`src/rtl/apb_width_bridge.sv`:
```
// APB4 width-down bridge: splits one wide upstream transfer into narrow downstream beats,
// skipping write beats whose byte strobes are all zero and aborting on a downstream error.
module apb_width_bridge #(
    parameter int ADDR_W    = 13,
    parameter int UP_DATA_W = 32,
    parameter int DN_DATA_W = 8
) (
    input  logic                   PCLK,
    input  logic                   PRESETn,
    // upstream completer
    input  logic                   u_PSEL,
    input  logic                   u_PENABLE,
    input  logic                   u_PWRITE,
    input  logic [ADDR_W-1:0]      u_PADDR,
    input  logic [UP_DATA_W-1:0]   u_PWDATA,
    input  logic [UP_DATA_W/8-1:0] u_PSTRB,
    output logic                   u_PREADY,
    output logic [UP_DATA_W-1:0]   u_PRDATA,
    output logic                   u_PSLVERR,
    // downstream requester
    output logic                   d_PSEL,
    output logic                   d_PENABLE,
    output logic                   d_PWRITE,
    output logic [ADDR_W-1:0]      d_PADDR,
    output logic [DN_DATA_W-1:0]   d_PWDATA,
    output logic [DN_DATA_W/8-1:0] d_PSTRB,
    input  logic                   d_PREADY,
    input  logic [DN_DATA_W-1:0]   d_PRDATA,
    input  logic                   d_PSLVERR
);

    localparam int RATIO     = UP_DATA_W / DN_DATA_W;
    localparam int UP_STRB_W = UP_DATA_W / 8;
    localparam int DN_STRB_W = DN_DATA_W / 8;
    localparam int UP_LSB    = $clog2(UP_STRB_W);
    localparam int DN_LSB    = $clog2(DN_STRB_W);
    localparam int BEAT_W    = (RATIO > 1) ? $clog2(RATIO) : 1;
    localparam logic [ADDR_W-1:0] ALIGN_MASK = ~ADDR_W'((1 << UP_LSB) - 1);

    if (!(RATIO == 1 || RATIO == 2 || RATIO == 4 || RATIO == 8) ||
        (UP_DATA_W != RATIO * DN_DATA_W) || (DN_DATA_W % 8 != 0)) begin : g_bad_ratio
        $error("apb_width_bridge: UP_DATA_W/DN_DATA_W must be 1, 2, 4 or 8");
    end

    typedef enum logic [1:0] {IDLE, SETUP, ACCESS, DONE} state_t;

    state_t                 state_q, state_d;
    logic [ADDR_W-1:0]      addr_q;
    logic                   write_q;
    logic [UP_DATA_W-1:0]   wdata_q;
    logic [UP_STRB_W-1:0]   strb_q;
    logic [BEAT_W-1:0]      beat_q;
    logic                   err_q;
    logic [UP_DATA_W-1:0]   rbuf_q;
    logic                   after_done_q;

    logic                   accept;
    logic [RATIO-1:0]       remaining;
    logic                   pick_valid;
    logic [BEAT_W-1:0]      pick;

    // Lowest remaining active beat: from IDLE all lanes are candidates, later only lanes above beat_q.
    always_comb begin
        // NOTE: every combinational output gets a default first so no path can infer a latch.
        accept     = (state_q == IDLE) && u_PSEL && u_PENABLE && !after_done_q;
        remaining  = '0;
        pick_valid = 1'b0;
        pick       = '0;
        for (int i = 0; i < RATIO; i++) begin
            if (state_q == IDLE)
                remaining[i] = !u_PWRITE || (|u_PSTRB[i*DN_STRB_W +: DN_STRB_W]);
            else
                remaining[i] = (!write_q || (|strb_q[i*DN_STRB_W +: DN_STRB_W])) && (i > int'(beat_q));
        end
        for (int i = RATIO - 1; i >= 0; i--) begin
            if (remaining[i]) begin
                pick_valid = 1'b1;
                pick       = BEAT_W'(i);
            end
        end
    end

    always_comb begin
        state_d   = state_q;
        d_PSEL    = 1'b0;
        d_PENABLE = 1'b0;
        u_PREADY  = 1'b0;
        u_PSLVERR = 1'b0;
        case (state_q)
            IDLE:   if (accept) state_d = pick_valid ? SETUP : DONE;
            SETUP: begin
                d_PSEL  = 1'b1;
                state_d = ACCESS;
            end
            ACCESS: begin
                d_PSEL    = 1'b1;
                d_PENABLE = 1'b1;
                if (d_PREADY) state_d = (d_PSLVERR || !pick_valid) ? DONE : SETUP;
            end
            DONE: begin
                u_PREADY  = 1'b1;
                u_PSLVERR = err_q;
                state_d   = IDLE;
            end
            default: state_d = IDLE;
        endcase
    end

    always_ff @(posedge PCLK) begin
        // NOTE: sequential state uses non-blocking assignments so every register samples pre-edge values.
        if (!PRESETn) state_q <= IDLE;
        else          state_q <= state_d;
    end

    always_ff @(posedge PCLK) begin
        if (!PRESETn) begin
            // NOTE: the read buffer is explicitly cleared on reset because u_PRDATA exposes it directly.
            addr_q       <= '0;
            write_q      <= 1'b0;
            wdata_q      <= '0;
            strb_q       <= '0;
            beat_q       <= '0;
            err_q        <= 1'b0;
            rbuf_q       <= '0;
            after_done_q <= 1'b0;
        end else begin
            after_done_q <= (state_q == DONE);
            if (accept) begin
                addr_q  <= u_PADDR;
                write_q <= u_PWRITE;
                wdata_q <= u_PWDATA;
                strb_q  <= u_PSTRB;
                beat_q  <= '0;
                err_q   <= 1'b0;
                rbuf_q  <= '0;
            end
            if (state_d == SETUP) beat_q <= pick;
            // An erroring beat is not a fetched lane, so its data is dropped.
            if (state_q == ACCESS && d_PREADY) begin
                if (d_PSLVERR)     err_q <= 1'b1;
                else if (!write_q) rbuf_q[int'(beat_q)*DN_DATA_W +: DN_DATA_W] <= d_PRDATA;
            end
        end
    end

    assign d_PWRITE = write_q;
    assign d_PADDR  = (addr_q & ALIGN_MASK) | (ADDR_W'(beat_q) << DN_LSB);
    assign d_PWDATA = wdata_q[int'(beat_q)*DN_DATA_W +: DN_DATA_W];
    assign d_PSTRB  = write_q ? strb_q[int'(beat_q)*DN_STRB_W +: DN_STRB_W] : '0;
    assign u_PRDATA = rbuf_q;

endmodule

```
`config.mk`:
```
export PLATFORM = asap7
export DESIGN_NAME = apb_width_bridge
export DESIGN_NICKNAME = d
export VERILOG_FILES = /design/src/rtl/apb_width_bridge.sv
export SDC_FILE = /design/constraint.sdc
export NUM_CORES = 1
export LEC_CHECK = 0
export BUFFER_PORTS_ARGS = -buffer_cell BUFx2_ASAP7_75t_R
export CAP_MARGIN = 20
export CORE_MARGIN = 1
export CORE_UTILIZATION = 50
export CORNER = BC
export CTS_CLUSTER_DIAMETER = 25
export CTS_CLUSTER_SIZE = 40
export DETAILED_ROUTE_END_ITERATION = 16
export GPL_ROUTABILITY_DRIVEN = 0
export HOLD_SLACK_MARGIN = 12.0
export PLACE_DENSITY_LB_ADDON = 0.25
export RECOVER_POWER = 50
export SLEW_MARGIN = 25
export SYNTH_ARGS = -nofsm -noshare
export SYNTH_HDL_FRONTEND = slang
export SYNTH_SLANG_ARGS = --single-unit
```
`constraint.sdc`:
```
# times in ps, capacitances in fF
create_clock -name PCLK -period 343 [get_ports PCLK]
set_clock_uncertainty 15 [all_clocks]
set_input_delay 34.3 -clock PCLK [delete_from_list [all_inputs] [get_ports PCLK]]
set_output_delay 34.3 -clock PCLK [all_outputs]
set_load 10 [all_outputs]
```
# Yosys cells after proc, flatten, opt, wreduce, memory -nomap -nowiden
# Cells that the tools add are included.
dict set report totals {
  regBits 88
  in_bits 64
  out_inout_bits 59
  wordCells 77
}
dict set report classes {
  add_sub_neg 1
  order_cmp 3
  eq_ne 4
  shifts 4
  muxes 33
  n_bitwise 1
  reduce_logical 22
}
# cell n
set ops {}
lappend ops {{$mux 32} 5}
lappend ops {{$neg 5->33} 1}
lappend ops {{$shift 8x33->32 const A} 1}
lappend ops {{$shiftx 8x33->32} 1}
lappend ops {{$bwmux 32} 1}
lappend ops {{$shiftx 32x6->8} 1}
lappend ops {{$mux 2} 10}
lappend ops {{$mux 1} 16}
lappend ops {{$or 13x2->13} 1}
lappend ops {{$logic_or 1x1->1} 8}
lappend ops {{$pmux 2 s4} 1}
lappend ops {{$logic_and 1x1->1} 7}
lappend ops {{$eq 2x1->1 const B} 2}
lappend ops {{$eq 2x2->1 const B} 2}
lappend ops {{$gt 2x2->1 const A} 2}
lappend ops {{$logic_not 1->1} 4}
lappend ops {{$shiftx 4x3->1} 1}
lappend ops {{$gt 1x2->1 const A} 1}
lappend ops {{$logic_not 2->1} 1}
lappend ops {{$reduce_bool 2->1} 1}
lappend ops {{$reduce_or 2->1} 1}

# Logic depth before layout (Yosys ltp)
# Gate-level depths: netlist of run 1.
dict set report depth {
  word_depth 15
  ltp_mapped 8
  depth_no_buf 6
}

# Least setup slack after synthesis of run 1
# No wires, ideal clock.
dict set report synth_timing {
  kind {reg2out}
  startpoint {register beat_q[0]}
  endpoint {output port d_PWDATA[0]}
  t_arrival_ps 167.0
  required_ps 293.7
  setup_slack_ps 126.7
  stages_incl_launch_ff 6
  path_buffers 2
  cell_sequence {DFFHQNx1 BUFx2 BUFx2 NAND2x1 OA211x2 AO21x1}
}
dict set report synth_via {
  elab_chain_cells 1
}
# element line
set synth_rtl {}
lappend synth_rtl {{start, declared} 52} ;# logic [BEAT_W-1:0] beat_q;
lappend synth_rtl {{start signal, assigned} 137} ;# if (state_d == SETUP) beat_q <= pick;
lappend synth_rtl {{$shiftx 32x6->8} 148} ;# assign d_PWDATA = wdata_q[int'(beat_q)*DN_DATA_W +: DN_DATA_W];
lappend synth_rtl {{end, declared} 25} ;# output logic [DN_DATA_W-1:0] d_PWDATA,
# No other way between the ends.

# Final worst setup path of run 1
dict set report layout_timing {
  startpoint {register beat_q[0]}
  endpoint {output port d_PWDATA[5]}
}
# The elaborated chain is that of the path after synthesis.

==> flow_summary.toml, run 1 <==
[placed_design]
placed_area_um2 = 68.5
io_buffer_count = 120
hpwl_um = 895

[logic_synthesis]
yosys-top-cells-area = "DFFHQNx1 (42%), OA211x2 (12%), AND3x1 (9.6%)"
synthCells = 482
synth_ff_type = "DFFHQNx1"
yosysWarningCount = 1
syn-num-nets = 546
syn-cell-area_um2 = 60.0
synth_area_per_cell_um2 = 0.125
synth.distinct_cells = 30
ys_seq_area_frac = 0.418
netlist.area_leader.share = 0.418
yosys_register_bits = 86
yosys.area.top_type = "DFFHQNx1"
synth_async_sr_flop_share = 0

[pwr]
p_sw_w = 0.000249
p_int_w = 0.000623
p_per_area_nw_per_um2 = 11200
swShare = 0.286
ir_worst_vdd_mv = 5.91
power_frac_seq = 0.472
p_leak_nw = 51.9
clkPwrFrac = 0.315
pwr-share-comb = 0.212

[clocking]
cts-root-buf = "BUFx4"
post-cts-setup-buffer-count = 0
cts_hold_buffers = 90
clk_pin_slew_ps = 21
cts_buffers = 9
cts_buffer_depth = 2
cts_resized = 0
clk_latency_ps = 48
tritoncts = "built"
clock-sinks = 86
htreeDepth = 3

[layout]
utilization = 0.661
n_antenna_cell = 0
area_delta_synth_final_pct = 29.7
design_area_um2 = 77.9
mostFrequentLayoutCells = "BUFx2 (226), DFFHQNx1 (86), INVx1 (73), AND3x1 (66), OA211x2 (60)"
n_fill_cell = 594
final_common_cell = "BUFx2"
final_layout_size_suffix_gt1_frac = 0.557
fin_nets = 750

[route]
remaining_drc_errors = 0
route.m4.wl_um = 152
highest_layer = "M5"
ant_nets = 0
viasPerCell = 6.54
dr.pass1.iters = 3
vias = 5039
wl_per_cell_um = 1.77
wl_um = 1370
m2Wirelength_um = 514
drtIter0Drc = 160
wl_m3_um = 644

[sta]
setup_viol = 0
holdWs_ps = 12.9
max_freq_mhz = 3470
tightest_slew_ps = 197
timing.final.hold_violations = 0
period_needed_ps = 288
rsz0062_at_grt = "no"
relSlewSlack = 0.384
tns_ps = 0
fin_crit_sh = 0.840
slew_viol_final = 0

[floorplanning]
pin_count = 123
die_w_um = 13.0
core_um2 = 118
dieArea_um2 = 168
rows = 40
initial_core_util = 0.510
fp.dieH_um = 13.0

[worst_setup_path]
rrSetupSlack_ps = 60
worstPathRequired_ps = 294
crit_arrival_ps = 239
end_kind = "output port"
worstSetupPathType = "flip-flop to output port"
slowest_stage = "DFFHQNx1"
cp-start-kind = "flip-flop"
crit_fanout = 26
critPathMaxStageDelay_ps = 74
cp_cell_sequence = "BUFx6f, NAND2x1, OA211x2, AO21x1, BUFx2"
crit_family = "flip-flops"
cp.buffers_inverters = 2

[grt]
grt_overflow_total = 0
grt.total_usage = 0.0976
grt_start_max_net_pins = 65
grt_pass1_vias = 4798
grt_pass1_wl_um = 2140

[job]
cap_violations = 0

[status]
status = "finished clean"

[min_path]
hold_path.class = "input port to flip-flop"
==> synth_stat cells, drive strengths merged, types with 2 or more instances <==
cell type	n
NAND2	37
AND2	6
OR2	28
DFFHQN	86
BUF	38
AND3	67
NOR2	14
OA21	34
OA211	60
AO21	20
OAI21	2
INV	74
AND4	4
AO31	2
OR3	3
==> final cells by class <==
cell class	instances	area (µm²)	area share
tap	80	2.33	0.0300
multi-input combinational	284	28.1	0.361
inverter	74	3.28	0.0421
clock buffer	13	1.78	0.0228
clock inverter	3	0.262	0.00337
sequential	86	25.1	0.322
timing repair buffer	231	17.0	0.218
==> stage by stage <==
step	worst slack [ps]	instances	power, W
2_1_floorplan	127	482	0.000551
4_1_cts	56.3	758	0.000868
6_report	54.7	771	0.000873
3_5_place_dp	94.0	652	0.000584
5_1_grt	48.2	771	0.000893
3_3_place_gp	95.5	652	0.000582
==> worst reg2reg max path: stages (launching register included) <==
cell and delay [ps]:
DFFHQNx1 63, AND2x2 35, NAND2x2 12, BUFx2 74, OR2x2 58, OA211x2 20
==> routing by layer <==
metal | GRT usage | up-vias
M3 | 0.191 | 298
M2 | 0.214 | 2661
M6 | 0 | 0
M4 | 0.0424 | 63
M7 | 0 | -
M5 | 0.0316 | 0
M1 | - | 2017
==> flip-flops by register name (all words and copies together) (netlist names) <==
register	count
addr_q	11
after_done_q	1
beat_q	2
d_PWRITE	1
err_q	1
state_q	2
strb_q	4
u_PRDATA	32
wdata_q	32
==> worst paths after layout <==
kind                                                 end  cells past startpoint                     from
worst max-delay path                         d_PWDATA[5]                      5   beat_q[0]$_SDFFE_PN0P_
worst min-delay path            wdata_q[19]$_SDFFE_PN0P_                      4             u_PWDATA[19]
worst max register to register  wdata_q[30]$_SDFFE_PN0P_                      5    state_q[1]$_SDFF_PN0_
worst min register to register   wdata_q[3]$_SDFFE_PN0P_                      2  wdata_q[3]$_SDFFE_PN0P_
==> logic make-up (layout without fill, tap and decap cells) <==
logic type | after synthesis | after routing | synth area share
AOI/OAI and AO/OA | 123 | 123 | 0.227
xor gates and xnor gates | 1 | 1 | 0.00267
buffers and inverters | 112 | 321 | 0.113
DFF | 86 | 86 | 0.418
and+or+nand+nor | 160 | 160 | 0.240
==> power by group through the flow <==
stage          clock network [W]  registers [W]  logic [W]
6_report                0.000275       0.000412   0.000185
5_1_grt                 0.000288       0.000413   0.000192
4_1_cts                 0.000276       0.000413   0.000180
3_5_place_dp                   0       0.000427   0.000157
3_3_place_gp                   0       0.000427   0.000156
2_1_floorplan                  0       0.000423   0.000127
Note: power is estimated with default switching activity, not from simulation.
==> inputs of run 2 (changes only) <==
==> constraint.sdc (replaced) <==
# times in ps, capacitances in fF
create_clock -name PCLK -period 280 [get_ports PCLK]
set_clock_uncertainty 15 [all_clocks]
set_input_delay 28 -clock PCLK [delete_from_list [all_inputs] [get_ports PCLK]]
set_output_delay 28 -clock PCLK [all_outputs]
set_load 10 [all_outputs]
==> flow_summary.toml, run 2 (same netlist as run 1, synthesis figures left out) <==
[floorplanning]
rows = 40
dieArea_um2 = 168
core_um2 = 118
die_w_um = 13.0
fp.dieH_um = 13.0
initial_core_util = 0.510
pin_count = 123

[sta]
tns_ps = 0
rsz0062_at_grt = "no"
tightest_slew_ps = 139
period_needed_ps = 259
slew_viol_final = 0
setup_viol = 0
fin_crit_sh = 0.925
timing.final.hold_violations = 0
max_freq_mhz = 3860
relSlewSlack = 0.565

[route]
wl_per_cell_um = 1.75
ant_nets = 0
drtIter0Drc = 94
wl_um = 1410
dr.pass1.iters = 3
vias = 5201
viasPerCell = 6.47
remaining_drc_errors = 0

[worst_setup_path]
slowest_stage = "DFFHQNx1"
worstSetupPathType = "flip-flop to output port"
path_depth = 4
end_kind = "output port"
critPathMaxStageDelay_ps = 41
worstPathRequired_ps = 237
reg2reg_depth = 7
r2r-end = "err_q$_SDFF_PN0_"
worstSetupStartpoint = "beat_q[0]$_SDFFE_PN0P_"
crit_end = "d_PADDR[0]"
crit_family = "buffers and inverters"
crit_top_cell = "BUFx3"
cp_cell_sequence = "BUFx3, INVx1, BUFx3, BUFx2"
cp.buffers_inverters = 4
r2r-start = "state_q[1]$_SDFF_PN0_"
rrSetupSlack_ps = 22
cp-start-kind = "flip-flop"
crit_arrival_ps = 216
crit_fanout = 28

[layout]
stdcell_count = 804
n_fill_cell = 590
utilization = 0.678
mostFrequentLayoutCells = "BUFx2 (258), DFFHQNx1 (86), INVx1 (72), AND3x1 (66), OA211x2 (60)"
final_layout_size_suffix_gt1_frac = 0.579
area_delta_synth_final_pct = 33.0
fin_nets = 785
final_common_cell = "BUFx2"
n_antenna_cell = 0

[clocking]
cts_buffers = 9
cts-root-buf = "BUFx4"
clk_latency_ps = 47
cts_buffer_depth = 2
clk_pin_slew_ps = 19
clock-sinks = 86
tritoncts = "built"
htreeDepth = 3
post-cts-setup-buffer-count = 0

[job]
cap_violations = 0

[placed_design]
hpwl_um = 886
placed_cells = 656
io_buffer_count = 120

[grt]
grt.total_usage = 0.103
grt_pass1_vias = 4914
grt_start_max_net_pins = 60
grt_pass1_wl_um = 2260
grt_overflow_total = 0

[pwr]
p_leak_nw = 53.2
power_frac_seq = 0.504
ir_worst_vdd_mv = 5.89
clkPwrFrac = 0.257
pwr-share-comb = 0.239
p_sw_w = 0.000293
swShare = 0.293
p_per_area_nw_per_um2 = 12500
p_int_w = 0.000708

[status]
status = "finished clean"

[min_path]
hold_path.class = "input port to flip-flop"
min_from = "u_PWRITE"
[run 2: worst register-to-register path, stage by stage, from the launching register on]
cell and delay [ps]:
DFFHQNx1 63, AND2x2 35, NAND2x2 37, BUFx6f 36, AO32x1 28, BUFx2 13
AND2x2 13, BUFx2 12
[run 2: power by group through the flow]
stage | combinational [W] | sequential, W | clock [W]
2_1_floorplan | 0.000156 | 0.000518 | 0
3_3_place_gp | 0.000194 | 0.000521 | 0
3_5_place_dp | 0.000195 | 0.000521 | 0
4_1_cts | 0.000236 | 0.000504 | 0.000260
5_1_grt | 0.000248 | 0.000505 | 0.000272
6_report | 0.000240 | 0.000504 | 0.000257
[run 2: layout make-up]
type	count	area, µm²	share of cell area
multi-input cells	284	28.1	0.352
flip-flops and latches	86	25.1	0.314
repair buffers	266	19.7	0.246
inverters	74	3.30	0.0413
well taps	80	2.33	0.0292
clock buffers	13	1.30	0.0162
clock inverters	1	0.0729	0.000913
[run 2: stage by stage]
step | worst slack, ps | hold slack (ps) | cell area, µm² | total power, W
2_1_floorplan | 70.0 | 17.0 | 60.0 | 0.000675
3_3_place_gp | 49.2 | 35.4 | 68.9 | 0.000715
3_5_place_dp | 48.2 | 35.6 | 68.9 | 0.000717
4_1_cts | 10.1 | 12.1 | 79.6 | 0.00100
5_1_grt | 11.0 | 14.1 | 79.9 | 0.00102
6_report | 21.1 | 16.0 | 79.9 | 0.00100
[run 2: routing by layer]
metal | wire length, µm | vias to the layer above | track usage
M7 | 0 | - | 0
M6 | 0 | 0 | 0
M5 | 63 | 0 | 0.0398
M4 | 159 | 74 | 0.0407
M3 | 675 | 332 | 0.208
M2 | 508 | 2710 | 0.218
M1 | - | 2085 | -
[run 2: what timing repair did]
item | CTS | global route
hold buffers | 129 | 5
endpoints found under the hold margin | 85 | 5
resized for setup | 0 | 1
endpoints found under the setup margin | 0 | 2
[run 2: worst min-delay path by stage]
stage | end | slack [ps] | depth (start not counted)
6_report | d_PWRITE$_SDFFE_PN0P_ | 16 | 5
5_1_grt | d_PWRITE$_SDFFE_PN0P_ | 14 | 5
4_1_cts | wdata_q[6]$_SDFFE_PN0P_ | 12 | 4
3_5_place_dp | wdata_q[10]$_SDFFE_PN0P_ | 36 | 2
3_3_place_gp | wdata_q[10]$_SDFFE_PN0P_ | 35 | 2
2_1_floorplan | state_q[0]$_SDFF_PN0_ | 17 | 2
==> inputs of run 3 (changes only) <==
--- a/config.mk
+++ b/config.mk
@@ -15,7 +15,7 @@
 export DETAILED_ROUTE_END_ITERATION = 16
 export GPL_ROUTABILITY_DRIVEN = 0
 export HOLD_SLACK_MARGIN = 12.0
-export PLACE_DENSITY_LB_ADDON = 0.25
+export PLACE_DENSITY_LB_ADDON = 0.1
 export RECOVER_POWER = 50
 export SLEW_MARGIN = 25
 export SYNTH_ARGS = -nofsm -noshare
==> flow_summary.toml, run 3 (same netlist as run 1, synthesis figures left out) <==
[status]
status = "finished clean"

[grt]
grt.total_usage = 0.101
grt_start_max_net_pins = 65
grt_pass1_wl_um = 2220
grt_overflow_total = 0
grt_pass1_vias = 5052

[clocking]
post-cts-setup-buffer-count = 0
cts_buffer_depth = 2
cts_buffers = 9
clock-sinks = 86
cts-root-buf = "BUFx4"
cts_resized = 0
clk_latency_ps = 47
clk_pin_slew_ps = 17
tritoncts = "built"
cts_hold_buffers = 119
htreeDepth = 3

[floorplanning]
core_um2 = 118
initial_core_util = 0.510
rows = 40
die_w_um = 13.0
dieArea_um2 = 168
fp.dieH_um = 13.0
pin_count = 123

[sta]
tightest_slew_ps = 153
setup_viol = 0
period_needed_ps = 266
slew_viol_final = 0
tns_ps = 0
rsz0062_at_grt = "no"
timing.final.hold_violations = 0
max_freq_mhz = 3750
worst_slack_ps = 13.5
fin_crit_sh = 0.952
relSlewSlack = 0.522

[pwr]
p_int_w = 0.000690
p_per_area_nw_per_um2 = 12300
pwr-share-comb = 0.245
p_sw_w = 0.000286
swShare = 0.293
ir_worst_vdd_mv = 5.66
clkPwrFrac = 0.238
p_leak_nw = 53.1
power_frac_seq = 0.517

[placed_design]
hpwl_um = 869
placed_area_um2 = 68.9
pre_cts_slack_ps = 49.2
io_buffer_count = 120

[job]
cap_violations = 0

[layout]
mostFrequentLayoutCells = "BUFx2 (255), DFFHQNx1 (86), INVx1 (73), AND3x1 (66), OA211x2 (60)"
final_layout_size_suffix_gt1_frac = 0.575
design_area_um2 = 79.6
n_antenna_cell = 0
fin_nets = 785
final_common_cell = "BUFx2"
n_fill_cell = 654
utilization = 0.676
area_delta_synth_final_pct = 32.6

[worst_setup_path]
crit_arrival_ps = 223
reg2reg_depth = 6
rrSetupSlack_ps = 26
crit_fanout = 32
r2r-end = "wdata_q[18]$_SDFFE_PN0P_"
worstSetupPathType = "flip-flop to output port"
r2r-start = "state_q[1]$_SDFF_PN0_"
cp-start-kind = "flip-flop"
worstPathRequired_ps = 237
end_kind = "output port"

[route]
wl_per_cell_um = 1.73
viasPerCell = 6.49
vias = 5189
ant_nets = 0
dr.pass1.iters = 4
remaining_drc_errors = 0
drtIter0Drc = 155
wl_um = 1380

[min_path]
hold_path.class = "input port to flip-flop"
whs_path_depth = 5
hold_path_end = "strb_q[3]$_SDFFE_PN0P_"
min_from = "u_PSTRB[3]"
-- run 3: cell types whose count changed in the layout (fill, tap and decap cells not counted) --
cell	delta
INVx3	-1
INVx2	-1
BUFx2	-3
BUFx4f	-1
INVx1	+1
BUFx6f	+1
-- run 3: area by class of cell --
type,instances,area (µm²),area share
sequential,86,25.1,0.315
multi-input combinational,284,28.1,0.354
tap,80,2.33,0.0293
inverter,74,3.28,0.0412
clock buffer,10,1.04,0.0130
timing repair buffer,266,19.7,0.248
-- run 3: worst max path at each step --
stage	from	end	slack, ps	depth (start not counted)
finish	beat_q[0]$_SDFFE_PN0P_	d_PWDATA[7]	14	5
global route	beat_q[0]$_SDFFE_PN0P_	d_PWDATA[5]	5	5
CTS	beat_q[0]$_SDFFE_PN0P_	d_PWDATA[1]	15	5
detailed placement	state_q[1]$_SDFF_PN0_	beat_q[1]$_SDFFE_PN0P_	49	5
global placement	state_q[1]$_SDFF_PN0_	beat_q[1]$_SDFFE_PN0P_	50	5
floorplan	beat_q[0]$_SDFFE_PN0P_	d_PWDATA[0]	70	5
-- run 3: metal layers --
metal	wire, µm	up-vias	global-route usage
M2	485	2727	0.211
M5	66	0	0.0408
M6	0	0	0
M4	160	82	0.0428
M7	0	-	0
M3	669	299	0.201
M1	-	2081	-
-- run 3: metrics by stage --
step                total power, W  std cells  hold WS (ps)
finish                    0.000977        800          13.7
global route               0.00100        800          12.6
CTS                       0.000971        785          12.0
detailed placement        0.000716        656          35.5
global placement          0.000715        656          35.4
floorplan                 0.000675        482          17.0
-- run 3: power groups by stage --
stage | logic (W) | registers, W | clock network, W
after floorplan | 0.000156 | 0.000518 | 0
after global placement | 0.000193 | 0.000522 | 0
after detailed placement | 0.000194 | 0.000522 | 0
after CTS | 0.000232 | 0.000506 | 0.000233
after global routing | 0.000248 | 0.000506 | 0.000246
final | 0.000239 | 0.000505 | 0.000232
-- run 3: critical path, stage by stage (launching register included) --
cell,delay (ps)
DFFHQNx1,60
BUFx6f,29
NAND2x1,9
OA211x2,27
AO21x1,17
BUFx2,25
